$ cat config.mk
export PLATFORM = asap7
export DESIGN_NAME = fifo_wr_arbiter
export DESIGN_NICKNAME = d
export VERILOG_FILES = /design/src/rtl/fifo_arb_pkg.sv /design/src/rtl/rr_picker.sv /design/src/rtl/fifo_wr_arbiter.sv
export SDC_FILE = /design/constraint.sdc
export NUM_CORES = 1
export LEC_CHECK = 0
export BUFFER_PORTS_ARGS = -buffer_cell BUFx4_ASAP7_75t_R
export CAP_MARGIN = 0
export CORE_UTILIZATION = 50
export CORNER = TC
export DETAILED_ROUTE_END_ITERATION = 7
export GPL_ROUTABILITY_DRIVEN = 0
export PLACE_DENSITY = 0.87
export SLEW_MARGIN = 20
export SYNTH_ARGS = -nofsm -noshare
export SYNTH_HDL_FRONTEND = slang
export SYNTH_SLANG_ARGS = --single-unit
$ cat constraint.sdc
# times in ps, capacitances in fF
create_clock -name clk -period 450 [get_ports clk]
set_input_delay 90 -clock clk [delete_from_list [all_inputs] [get_ports clk]]
set_output_delay 90 -clock clk [all_outputs]
set_load 3 [all_outputs]
$ cat src/rtl/fifo_arb_pkg.sv
// Shared types and default parameters for the FIFO write arbiter.
package fifo_arb_pkg;

  typedef enum logic {
    IDLE  = 1'b0,
    BURST = 1'b1
  } arb_state_e;

  localparam int DEF_DATA_WIDTH = 8;
  localparam int DEF_N_REQ      = 4;
  localparam int DEF_BURST_LEN  = 4;

  // Beat counter width; a one-beat burst still needs a 1-bit counter.
  function automatic int cnt_width(input int burst_len);
    return ($clog2(burst_len) < 1) ? 1 : $clog2(burst_len);
  endfunction

endpackage

$ cat src/rtl/rr_picker.sv
// Combinational round-robin picker: first set request at or above the
// pointer, wrapping by explicit compare so non-power-of-two counts work.
module rr_picker #(
  parameter int N_REQ = 4
) (
  input  logic [N_REQ-1:0]         i_req,
  input  logic [$clog2(N_REQ)-1:0] i_rr_ptr,
  output logic                     o_found,
  output logic [$clog2(N_REQ)-1:0] o_index
);

  localparam int IW = $clog2(N_REQ);
  localparam int SW = IW + 1;
  localparam logic [SW-1:0] N_S = SW'(N_REQ);

  logic [SW-1:0] w_sum;
  logic [IW-1:0] w_cand;

  // Scan N_REQ candidates upward from the pointer; the first hit wins.
  always_comb begin
    o_found = 1'b0;
    o_index = '0;
    w_sum   = '0;
    w_cand  = '0;
    for (int k = 0; k < N_REQ; k++) begin
      w_sum   = {1'b0, i_rr_ptr} + SW'(k);
      w_sum   = (w_sum >= N_S) ? (w_sum - N_S) : w_sum;
      w_cand  = w_sum[IW-1:0];
      o_index = (!o_found && i_req[w_cand]) ? w_cand : o_index;
      o_found = o_found | i_req[w_cand];
    end
  end

endmodule

$ cat src/rtl/fifo_wr_arbiter.sv
// Round-robin burst arbiter funnelling N_REQ write requesters into one
// shared synchronous FIFO; one idle bubble separates consecutive grants.
module fifo_wr_arbiter
  import fifo_arb_pkg::*;
#(
  parameter int DATA_WIDTH = DEF_DATA_WIDTH,
  parameter int N_REQ      = DEF_N_REQ,
  parameter int BURST_LEN  = DEF_BURST_LEN
) (
  input  logic                          clk,
  input  logic                          rst,
  input  logic [N_REQ-1:0]              req_valid,
  input  logic [N_REQ*DATA_WIDTH-1:0]   req_data,
  output logic [N_REQ-1:0]              req_ready,
  input  logic                          fifo_full,
  output logic                          fifo_wr_en,
  output logic [DATA_WIDTH-1:0]         fifo_data_in,
  output logic [$clog2(N_REQ)-1:0]      grant_id,
  output logic                          busy
);

  localparam int IW = $clog2(N_REQ);
  localparam int CW = cnt_width(BURST_LEN);
  localparam logic [CW-1:0] LAST_BEAT = CW'(BURST_LEN - 1);
  localparam logic [IW-1:0] LAST_REQ  = IW'(N_REQ - 1);

  arb_state_e      r_state;
  logic [IW-1:0]   r_rr_ptr;
  logic [IW-1:0]   r_grant_id;
  logic [CW-1:0]   r_beat_cnt;

  logic            w_found;
  logic [IW-1:0]   w_pick;
  logic            w_gnt_valid;
  logic            w_accept_ok;
  logic            w_wr;
  logic [IW-1:0]   w_next_ptr;
  logic [DATA_WIDTH-1:0] w_words [N_REQ];

  rr_picker #(.N_REQ(N_REQ)) u_picker (
    .i_req    (req_valid),
    .i_rr_ptr (r_rr_ptr),
    .o_found  (w_found),
    .o_index  (w_pick)
  );

  for (genvar g = 0; g < N_REQ; g++) begin : g_unpack
    assign w_words[g] = req_data[g*DATA_WIDTH +: DATA_WIDTH];
  end

  // Writes are suppressed during the reset cycle so an abandoned burst never leaks a beat.
  assign w_gnt_valid = req_valid[r_grant_id];
  assign w_accept_ok = (r_state == BURST) && !fifo_full && !rst;
  assign w_wr        = w_accept_ok && w_gnt_valid;
  assign w_next_ptr  = (r_grant_id == LAST_REQ) ? '0 : (r_grant_id + IW'(1));

  // Only the granted requester may see ready.
  always_comb begin
    req_ready             = '0;
    req_ready[r_grant_id] = w_accept_ok;
  end

  assign fifo_wr_en   = w_wr;
  assign fifo_data_in = w_words[r_grant_id];
  assign grant_id     = r_grant_id;
  assign busy         = (r_state == BURST);

  // Grant FSM: pick in IDLE, count beats in BURST, release on last beat or dropped valid.
  always_ff @(posedge clk) begin
    if (rst) begin
      r_state    <= IDLE;
      r_rr_ptr   <= '0;
      r_grant_id <= '0;
      r_beat_cnt <= '0;
    end else begin
      case (r_state)
        IDLE: begin
          if (w_found) begin
            r_grant_id <= w_pick;
            r_beat_cnt <= '0;
            r_state    <= BURST;
          end else begin
            r_state    <= IDLE;
          end
        end
        BURST: begin
          if (!w_gnt_valid) begin
            r_state  <= IDLE;
            r_rr_ptr <= w_next_ptr;
          end else if (!fifo_full) begin
            if (r_beat_cnt == LAST_BEAT) begin
              r_state  <= IDLE;
              r_rr_ptr <= w_next_ptr;
            end else begin
              r_beat_cnt <= r_beat_cnt + CW'(1);
            end
          end else begin
            r_state <= BURST;
          end
        end
        default: r_state <= IDLE;
      endcase
    end
  end

endmodule

$ cat asap7_excerpts/config.mk
# Some lines of asap7/config.mk
# A value set with ?= is a default, which the design's own settings replace.
export DONT_USE_CELLS          = *x1p*_ASAP7* *xp*_ASAP7*
export DONT_USE_CELLS          += SDF* ICG*
export IO_PLACER_H             ?= M4
export IO_PLACER_V             ?= M5
export MIN_ROUTING_LAYER       ?= M2
export MIN_CLK_ROUTING_LAYER   ?= M4
export MAX_ROUTING_LAYER       ?= M7
$ cat asap7_excerpts/tech.lef
# Some lines of asap7/lef/asap7_tech_1x_201209.lef
LAYER M1
  TYPE ROUTING ;
  DIRECTION VERTICAL ;
  PITCH 0.036 ;
  WIDTH 0.018 ;
END M1
LAYER M2
  TYPE ROUTING ;
  DIRECTION HORIZONTAL ;
  WIDTH 0.018 ;
  PITCH 0.045 0.036 ;
END M2
LAYER M3
  TYPE ROUTING ;
  DIRECTION VERTICAL ;
  PITCH 0.036 ;
  WIDTH 0.018 ;
END M3
LAYER M4
  TYPE ROUTING ;
  DIRECTION HORIZONTAL ;
  PITCH 0.048 ;
  WIDTH 0.024 ;
END M4
LAYER M5
  TYPE ROUTING ;
  DIRECTION VERTICAL ;
  PITCH 0.048 ;
  WIDTH 0.024 ;
END M5
LAYER M6
  TYPE ROUTING ;
  DIRECTION HORIZONTAL ;
  PITCH 0.064 ;
  WIDTH 0.032 ;
END M6
LAYER M7
  TYPE ROUTING ;
  DIRECTION VERTICAL ;
  PITCH 0.064 ;
  WIDTH 0.032 ;
  TYPE ROUTING ;
  DIRECTION VERTICAL ;
END M7
# Some lines of asap7/lef/asap7sc7p5t_28_R_1x_220121a.lef
SITE asap7sc7p5t
  CLASS CORE ;
  SIZE 0.054 BY 0.270 ;
END asap7sc7p5t
$ cat asap7_excerpts/setRC.tcl
# Some lines of asap7/setRC.tcl
# kohm/um and fF/um, for estimates until the routed wires are extracted.
set_layer_rc -layer M2 -resistance 4.62311E-02 -capacitance 1.84542E-01
set_layer_rc -layer M3 -resistance 3.63251E-02 -capacitance 1.53955E-01
set_layer_rc -layer M4 -resistance 2.03083E-02 -capacitance 1.89434E-01
set_layer_rc -layer M5 -resistance 1.93005E-02 -capacitance 1.71593E-01
set_layer_rc -layer M6 -resistance 1.18619E-02 -capacitance 1.76146E-01
set_layer_rc -layer M7 -resistance 1.25311E-02 -capacitance 1.47030E-01
set_wire_rc -signal -resistance 3.23151E-02 -capacitance 1.73323E-01
set_wire_rc -clock -resistance 5.13971E-02 -capacitance 1.44549E-01
$ cat asap7_excerpts/cells.lib
/* An excerpt, not the whole library; the values are those that the flow read. Cells: for some kinds
   of gate, the type with the most total area after synthesis (run 1). Some cells of the worst setup
   path after synthesis (run 1) are included. Delay tables are given for some arcs of that path, cut
   to the rows and columns near its slews and loads. The other tables are samples, cut to their
   first index points. All files have the units and conditions of the first. Everything else is left
   out. */
/* asap7/lib/NLDM/asap7sc7p5t_AO_RVT_TT_nldm_211120.lib.gz */
library (asap7sc7p5t_AO_RVT_TT_nldm_211120) {
  delay_model : table_lookup;
  capacitive_load_unit (1,ff);
  leakage_power_unit : "1pW";
  time_unit : "1ps";
  voltage_unit : "1V";
  input_threshold_pct_fall : 50;
  input_threshold_pct_rise : 50;
  nom_temperature : 25;
  nom_voltage : 0.7;
  output_threshold_pct_fall : 50;
  output_threshold_pct_rise : 50;
  slew_lower_threshold_pct_fall : 10;
  slew_lower_threshold_pct_rise : 10;
  slew_upper_threshold_pct_fall : 90;
  slew_upper_threshold_pct_rise : 90;
  operating_conditions (PVT_0P7V_25C) {
    process : 1;
    temperature : 25;
    voltage : 0.7;
  }
  cell (AO21x1_ASAP7_75t_R) {
    area : 0.08748;
    leakage_power () {
      value : 121.333;
    }
    pin (Y) {
      direction : output;
      function : "(A1 * A2) + (B)";
    }
    pin (A1) {
      direction : input;
      capacitance : 0.556025;
      rise_capacitance : 0.556025;
      fall_capacitance : 0.547479;
    }
    pin (A2) {
      direction : input;
      capacitance : 0.57002;
      rise_capacitance : 0.57002;
      fall_capacitance : 0.56961;
    }
    pin (B) {
      direction : input;
      capacitance : 0.570737;
      rise_capacitance : 0.56451;
      fall_capacitance : 0.570737;
    }
  }
}
/* asap7/lib/NLDM/asap7sc7p5t_INVBUF_RVT_TT_nldm_220122.lib.gz */
library (asap7sc7p5t_INVBUF_RVT_TT_nldm_211120) {
  lu_table_template (delay_template_7x7_x1) {
    variable_1 : input_net_transition;
    variable_2 : total_output_net_capacitance;
  }
  cell (BUFx2_ASAP7_75t_R) {
    area : 0.0729;
    pin (Y) {
      direction : output;
      function : "A";
      timing () {
        related_pin : "A";
        timing_sense : positive_unate;
        timing_type : combinational;
        cell_fall (delay_template_7x7_x1) {
          index_1 ("5, 10");
          index_2 ("1.44, 2.88, 5.76");
          values ( \
            "18.469, 21.5177, 26.7805", \
            "20.1543, 23.2247, 28.4881" \
          );
        }
      }
    }
    pin (A) {
      direction : input;
      capacitance : 0.534279;
      rise_capacitance : 0.534279;
      fall_capacitance : 0.53423;
    }
  }
  cell (INVx1_ASAP7_75t_R) {
    area : 0.04374;
    pin (Y) {
      direction : output;
      function : "!A";
      timing () {
        related_pin : "A";
        timing_sense : negative_unate;
        timing_type : combinational;
        cell_rise (delay_template_7x7_x1) {
          index_1 ("5, 10, 20");
          index_2 ("1.44, 2.88, 5.76");
          values ( \
            "9.84125, 15.5755, 26.9756", \
            "11.6159, 17.3129, 28.738", \
            "15.2686, 21.1646, 32.4575" \
          );
        }
      }
    }
    pin (A) {
      direction : input;
      capacitance : 0.619928;
      rise_capacitance : 0.619928;
      fall_capacitance : 0.619647;
    }
  }
}
/* asap7/lib/NLDM/asap7sc7p5t_SEQ_RVT_TT_nldm_220123.lib */
library (asap7sc7p5t_SEQ_RVT_TT_nldm_220123) {
  power_lut_template (passive_power_template_7x1) {
    variable_1 : input_transition_time;
  }
  cell (DFFHQNx1_ASAP7_75t_R) {
    area : 0.2916;
    leakage_power () {
      value : 229.737;
    }
    pin (QN) {
      direction : output;
      function : "IQN";
    }
    pin (CLK) {
      direction : input;
      capacitance : 0.474736;
      rise_capacitance : 0.474467;
      fall_capacitance : 0.474736;
      internal_power () {
        when : "(!D * !QN)";
        fall_power (passive_power_template_7x1) {
          index_1 ("5, 10");
          values ( \
            "0.573837, 0.570405" \
          );
        }
      }
    }
    pin (D) {
      direction : input;
      capacitance : 0.558822;
      rise_capacitance : 0.558822;
      fall_capacitance : 0.555706;
    }
    ff (IQN,IQNN) {
      clocked_on : "CLK";
      next_state : "!D";
    }
  }
}
/* asap7/lib/NLDM/asap7sc7p5t_SIMPLE_RVT_TT_nldm_211120.lib.gz */
library (asap7sc7p5t_SIMPLE_RVT_TT_nldm_211120) {
  lu_table_template (delay_template_7x7_x1) {
    variable_1 : input_net_transition;
    variable_2 : total_output_net_capacitance;
  }
  cell (AND2x2_ASAP7_75t_R) {
    area : 0.08748;
    leakage_power () {
      value : 149.786;
    }
    pin (Y) {
      direction : output;
      function : "(A * B)";
    }
    pin (A) {
      direction : input;
      capacitance : 0.483326;
      rise_capacitance : 0.483326;
      fall_capacitance : 0.470103;
    }
    pin (B) {
      direction : input;
      capacitance : 0.526322;
      rise_capacitance : 0.526025;
      fall_capacitance : 0.526322;
    }
  }
  cell (OR3x1_ASAP7_75t_R) {
    area : 0.08748;
    pin (Y) {
      direction : output;
      function : "(A) + (B) + (C)";
      timing () {
        related_pin : "C";
        timing_sense : positive_unate;
        timing_type : combinational;
        cell_fall (delay_template_7x7_x1) {
          index_1 ("20, 40");
          index_2 ("0.72, 1.44, 2.88, 5.76, 11.52");
          values ( \
            "31.1625, 34.7543, 40.6799, 50.9759, 70.111", \
            "34.8504, 38.4776, 44.4442, 54.7112, 73.8859" \
          );
        }
      }
    }
    pin (A) {
      direction : input;
      capacitance : 0.591509;
      rise_capacitance : 0.591509;
      fall_capacitance : 0.589412;
    }
    pin (B) {
      direction : input;
      capacitance : 0.553062;
      rise_capacitance : 0.541743;
      fall_capacitance : 0.553062;
    }
    pin (C) {
      direction : input;
      capacitance : 0.553348;
      rise_capacitance : 0.540973;
      fall_capacitance : 0.553348;
    }
  }
}
## Cells and area after synthesis (run 1), for the excerpt's cell types

Cells by type:

| library cell | number | area (um2) |
|---|---|---|
| DFFHQNx1 | 7 | 2.041 |
| AO21x1 | 21 | 1.837 |
| AND2x2 | 18 | 1.575 |
| INVx1 | 13 | 0.569 |
| OR3x1 | 6 | 0.525 |
| BUFx2 | 6 | 0.437 |
| types not in the excerpt (21) | 50 | 5.919 |
| total | 121 | 12.903 |

## Slew, load and delay along the worst setup path after synthesis (run 1)

OpenSTA, ideal clock, no wires.

| start of the path | value |
|---|---|
| path kind | input to output |
| arrival at the input port | 90.0 ps |

Arc by arc:

| library cell | pins | edge in and out | input transition (ps) | fanout | load capacitance (fF) | cell delay (ps) |
|---|---|---|---|---|---|---|
| BUFx2 | A->Y | fall->fall | 0.0 | 6 | 5.15 | 24.0 |
| OR3x1 | C->Y | fall->fall | 21.7 | 5 | 4.21 | 45.7 |
| OR3x1 | C->Y | fall->fall | 34.6 | 1 | 0.62 | 33.3 |
| INVx1 | A->Y | fall->rise | 11.7 | 1 | 3.00 | 18.4 |

| end of the path | value |
|---|---|
| arrival | 211.5 ps |
| data required time | 360.0 ps |
| slack | 148.5 ps |

==> reports/qor.yml, run 1 <==
outcome:
  outcome: "complete, no violations"
yosys:
  netlist_area_um2: 12.9
  ys_seq_area_share_pct: 15.8
  syn_area_per_cell_um2: 0.107
  ys_ff_latch: 7
  synthCells: 121
  syn_nets: 160
  ys_types: 27
  synth_warnings: 1
floorplan:
  fp.dieH_um: 7.08
  core_area_um2: 24.4
  dieArea_um2: 50.1
  ios: 55
  initial_utilization_pct: 52.9
  rows: 18
  die_x_um: 7.08
place:
  place.detailed.hpwl_um: 273
  dpl_cell_area_um2: 18.7
  io_buffers: 54
detailed_routing:
  wl_m4_um: 25
  viasPerCell: 6.02
  drt_wl_total_um: 324
  wl_per_cell_um: 1.56
  num_vias: 1252
  antenna_left: 0
  wl_m3_um: 159
  wl_m2_um: 99
  drc_errors: 0
  dr.pass1.iters: 3
  drt_iter0_drc: 53
critical_path:
  crit_required_ps: 360
  cp.arrival_ps: 282
  crit_path_max_fanout: 19
  critPathLaunchType: "flop"
  path_class: "reg2out"
  endpoint_kind: "output pin"
layout:
  nets: 212
  most-common-layout-cells: "BUFx4, AO21x1, AND2x2"
  fin_area_um2: 19.0
  layout_commonest_cell: "BUFx4"
  num_antenna_cells: 0
  drive_gt1_share_pct: 62.8
  area_growth_pct: 47.2
timing:
  fmax_mhz: 2690
  hold_violations: 0
  finalSetupViolations: 0
  fin_crit_ps: 372
  finClkSkew_ps: 1.96
  final.setup.tns_ps: 0
  rsz0062_at_grt: "false"
  tightest_slew_ps: 80.4
  maxSlewHeadroom_pct: 74.9
  fin_crit_sh_pct: 82.7
  maxSlewViolCount: 0
clock_tree:
  clk_pin_slew_worst_paths_ps: 16
  ctsLongestPathBuffers: 2
  clock_latency_ps: 37
  cts-root-buf: "BUFx2"
  cts_setup_buffers: 0
  cts_resized: 0
  postCtsHoldBufs: 0
  ctsHtreeMaxLevel: 1
  cts_sinks: 7
  tritoncts.num_buffers: 3
  tritoncts: "done"
global_routing:
  grt_max_degree: 22
  grt.total_usage_pct: 8.21
  overflow: 0
  grt_pass1_vias: 1284
  grt_pass1_wl_um: 539
power_and_ir_drop:
  leakagePower_nw: 17.5
  power_density_nw_per_um2: 5350
  vdd.ir_drop.worst_v: 0.00319
run:
  maxCapViolations: 0
hold_path:
  holdCritPathClass: "reg2reg"
-- path summary, 6_finish.rpt --
check           startpoint            end  slack, ps  depth (start not counted)
max            grant_id[1]     fifo_wr_en         78                          6
min          r_beat_cnt[1]  r_beat_cnt[1]         61                          1
max reg2reg    grant_id[1]    r_rr_ptr[1]        178                          6
min reg2reg  r_beat_cnt[1]  r_beat_cnt[1]         61                          1
-- synthesized netlist by cell type --
| library cell | number | area share [%] |
|---|---|---|
| OR3x1 | 6 | 4.1 |
| NOR2x2 | 1 | 1.1 |
| AO32x1 | 1 | 0.90 |
| AO221x1 | 1 | 1.1 |
| AND3x1 | 1 | 0.68 |
| AO211x2 | 2 | 3.6 |
| DFFHQNx1 | 7 | 16 |
| OA222x2 | 1 | 1.4 |
| BUFx12f | 1 | 2.0 |
| AOI211x1 | 2 | 2.7 |
| OR2x2 | 10 | 6.8 |
| INVx4 | 1 | 0.68 |
| OA21x2 | 9 | 7.1 |
| BUFx4f | 2 | 1.8 |
| BUFx2 | 6 | 3.4 |
| OR4x1 | 3 | 2.4 |
| XOR2x2 | 1 | 1.2 |
| AND2x2 | 18 | 12 |
| AOI21x1 | 1 | 0.90 |
| AOI221x1 | 1 | 1.6 |
| OA211x2 | 5 | 4.5 |
| NOR2x1 | 1 | 0.68 |
| NAND2x1 | 4 | 2.7 |
| AO21x1 | 21 | 14 |
| INVx1 | 13 | 4.4 |
| OAI21x1 | 1 | 0.90 |
| AO22x1 | 1 | 1.0 |
-- where the power goes --
group	switching (W)	internal, W
Combinational	0.0000255	0.0000357
Clock	0.00000694	0.00000894
Sequential	0.00000292	0.0000216
Total	0.0000353	0.0000663
-- metrics by stage --
step                      cells  worst slack, ps  utilization [%]  hold WS [ps]  total power [W]
after floorplan             121              149                -          58.2        0.0000673
after global placement      204              126             76.6          61.3        0.0000856
after detailed placement    204              123             76.6          61.9        0.0000865
after CTS                   208             79.3             77.8          61.8         0.000102
after global routing        208             66.2             77.8          66.6         0.000105
final                       208             77.9             77.8          60.9         0.000102
-- critical path: stages, from the launching register on --
cell      delay, ps
DFFHQNx1         73
BUFx3            43
AND2x2           28
AO21x1           25
OAI21x1          24
NOR2x2           16
BUFx4            31
-- logic make-up (layout without fill, tap and decap cells) --
logic type	count (synthesis)	after routing	share of synthesized area (%)
buffers and inverters	23	74	12.3
AND/OR/NAND/NOR	44	44	30.6
XOR/XNOR	1	1	1.24
AO/OA/AOI/OAI	46	46	40.0
flip-flops	7	7	15.8
-- cell type report --
type / instances / area [um^2]
Fill cell: 148 / 5.41
Sequential cell: 7 / 2.04
Inverter: 14 / 0.656
Clock buffer: 4 / 0.292
Timing Repair Buffer: 56 / 5.69
Tap cell: 36 / 1.05
Multi-Input combinational cell: 91 / 9.27
-- sequential cells by signal (all words and copies together) (netlist names) --
register	count
r_beat_cnt	2
grant_id	2
r_rr_ptr	2
busy	1
-- metal layers --
metal	share of wire (%)	track usage [%]
M3	49	16.0
M5	12	6.66
M7	0	0
M6	0	0
M4	7.7	1.75
M2	31	16.0
(Power assumes the default switching activity.)
==> inputs of run 2 (changes only) <==
- CORE_UTILIZATION: 50 -> 42
- PLACE_DENSITY: 0.87 -> 0.78
- clock period: 450 -> 330 ps (I/O delays scaled with it)
==> run 2 against run 1 <==
Against the previous run:
- non-clock buffer count stayed put
- critical path depth stayed put
- sequential share of layout area is 0.12 points lower
- combinational power increased by 36%
- critical path type unchanged
- largest cell class unchanged
- register-to-register slack worse by 92 ps
- die area up 13%
- wire length is 3.1% lower
- global-route usage down 1.2 points
- hold slack got worse by 12 ps
- clock power rose by 36%
==> reports/qor.yml, run 2 (same netlist as run 1, synthesis figures left out) <==
power_and_ir_drop:
  total_power_w: 0.000139  # +37%
  pwr-share-seq_pct: 24.8  # +0.7 points
  p_int_w: 0.0000908  # +37%
  vdd.ir_drop.worst_v: 0.00446  # +40%
  clockPowerShare_pct: 15.5  # about the same
  leakagePower_nw: 17.8  # +1.6%
  swShare_pct: 34.7  # -0.069 points
  power_density_nw_per_um2: 7240  # +35%
  switchingPower_w: 0.0000482  # +37%
  power_frac_comb_pct: 59.7  # -0.5 points
timing:
  hold_violations: 0  # unchanged
  maxSlewViolCount: 0  # unchanged
  finClkSkew_ps: 2.36  # +0.403 ps
  finalSetupViolations: 0  # unchanged
  final.setup.tns_ps: 0  # unchanged
  fin_crit_sh_pct: 96.6
  maxSlewHeadroom_pct: 72.3  # -2.5 points
  tightest_slew_ps: 88.5  # +8.05 ps
  fmax_mhz: 3140
  fin_crit_ps: 319
  rsz0062_at_grt: "false"
detailed_routing:
  num_vias: 1239  # -1.0%
  antenna_left: 0  # unchanged
  drt_wl_total_um: 314  # -3.1%
  wl_per_cell_um: 1.48  # -4.9%
  viasPerCell: 5.84  # -2.9%
  drt_iter0_drc: 13  # -75%
  dr.pass1.iters: 2  # -1
  drc_errors: 0  # unchanged
clock_tree:
  cts_sinks: 7  # unchanged
  ctsLongestPathBuffers: 2  # unchanged
  postCtsHoldBufs: 0  # unchanged
  ctsHtreeMaxLevel: 1  # unchanged
  clock_latency_ps: 37  # about the same
  cts-root-buf: "BUFx2"
  tritoncts.num_buffers: 3  # unchanged
  tritoncts: "done"
  clk_pin_slew_worst_paths_ps: 16  # about the same
place:
  io_buffers: 54  # unchanged
  place.detailed.hpwl_um: 273  # -0.15%
floorplan:
  die_x_um: 7.54  # +6.5%
  dieArea_um2: 56.9  # +13%
  initial_utilization_pct: 43.4  # -9.5 points
  rows: 20  # +2
  fp.dieH_um: 7.54  # +6.5%
  core_area_um2: 29.7  # +22%
  ios: 55  # unchanged
run:
  maxCapViolations: 0  # unchanged
layout:
  area_growth_pct: 48.9
  layout_commonest_cell: "BUFx4"
  most-common-layout-cells: "BUFx4, AO21x1, AND2x2"
  nets: 212  # unchanged
  num_antenna_cells: 0  # unchanged
  drive_gt1_share_pct: 63.4  # +0.58 points
global_routing:
  overflow: 0  # unchanged
  grt_pass1_wl_um: 538  # -0.19%
  grt.total_usage_pct: 6.99  # -1.2 points
  grt_pass1_vias: 1301  # +1.3%
  grt_max_degree: 25  # +14%
critical_path:
  path_class: "reg2out"
  crit_path_max_fanout: 24  # +5
  path_cells: "BUFx5 -> AND2x2 -> AO21x1 -> OAI21x1 -> NOR2x2 -> BUFx4"
  endpoint_kind: "output pin"
  slowest_delay_ps: 50  # -24 ps
  ff2ff_path_depth: 6  # unchanged
  ff2ff_setup_slack_ps: 86  # -92 ps
  crit_required_ps: 264  # -96 ps
  cp.arrival_ps: 253  # -29 ps
  cp_slowest_cell: "DFFHQNx1"
  critPathLaunchType: "flop"
outcome:
  outcome: "complete, no violations"
hold_path:
  min_delay_path_depth: 2  # +1
  holdCritPathClass: "in2reg"
==> run 2: cell count changes in the layout (fill, tap and decap cells not counted) <==
cell / delta
BUFx3: -1
BUFx5: +1
INVx1: -1
INVx2: +1
INVx4: -1
INVx8: +1
==> run 2: critical path: cells and delay by family (launching register included) <==
family                 cells  cell delay, ps
AO/OA/AOI/OAI              2              49
buffers and inverters      2              68
flip-flops                 1              50
AND/OR/NAND/NOR            2              46
==> run 2: cell type report <==
| class | instances | area (um^2) |
|---|---|---|
| fillers | 175 | 10.5 |
| multi-input cells | 91 | 9.27 |
| inverters | 14 | 0.729 |
| flip-flops and latches | 7 | 2.04 |
| clock buffers | 4 | 0.292 |
| repair buffers | 56 | 5.72 |
| well taps | 40 | 1.17 |
==> run 2: power by group through the flow <==
stage / registers (W) / clock network [W] / logic [W]
final: 0.0000345 / 0.0000216 / 0.0000830
after detailed placement: 0.0000351 / 0 / 0.0000827
after floorplan: 0.0000329 / 0 / 0.0000589
after CTS: 0.0000345 / 0.0000218 / 0.0000829
after global routing: 0.0000348 / 0.0000231 / 0.0000863
after global placement: 0.0000349 / 0 / 0.0000822
==> run 2: timing repair <==
| item | 4_1_cts | 5_1_grt |
|---|---|---|
| setup buffers | 0 | 0 |
| endpoints found under the setup margin | 1 | 5 |
| gates resized for setup | 2 | 4 |
| pin swaps | 0 | 0 |
| hold endpoints to repair | 0 | 0 |
==> run 2: final timing paths <==
check                      from            end
setup / recovery    grant_id[1]     fifo_wr_en
hold / removal              rst    grant_id[1]
setup reg to reg    grant_id[1]    r_rr_ptr[0]
hold reg to reg   r_beat_cnt[1]  r_beat_cnt[1]
==> run 2: through the flow <==
step	area (um^2)	cells	hold WS (ps)	setup WS (ps)	utilization, %
after floorplan	12.9	121	58.2	72.6	-
after global placement	18.8	208	61.2	43.7	63.3
after detailed placement	18.8	208	62.0	39.3	63.3
after CTS	19.2	212	48.4	3.93	64.4
after global routing	19.2	212	47.5	0.942	64.6
final	19.2	212	48.8	11.3	64.6
==> run 2: per-layer routing <==
layer	track usage, %	wire (um)	vias up
M1	-	-	519
M2	13.4	107	608
M3	14.5	159	71
M4	2.16	21	41
M5	3.96	25	0
M6	0	0	0
M7	0	0	-
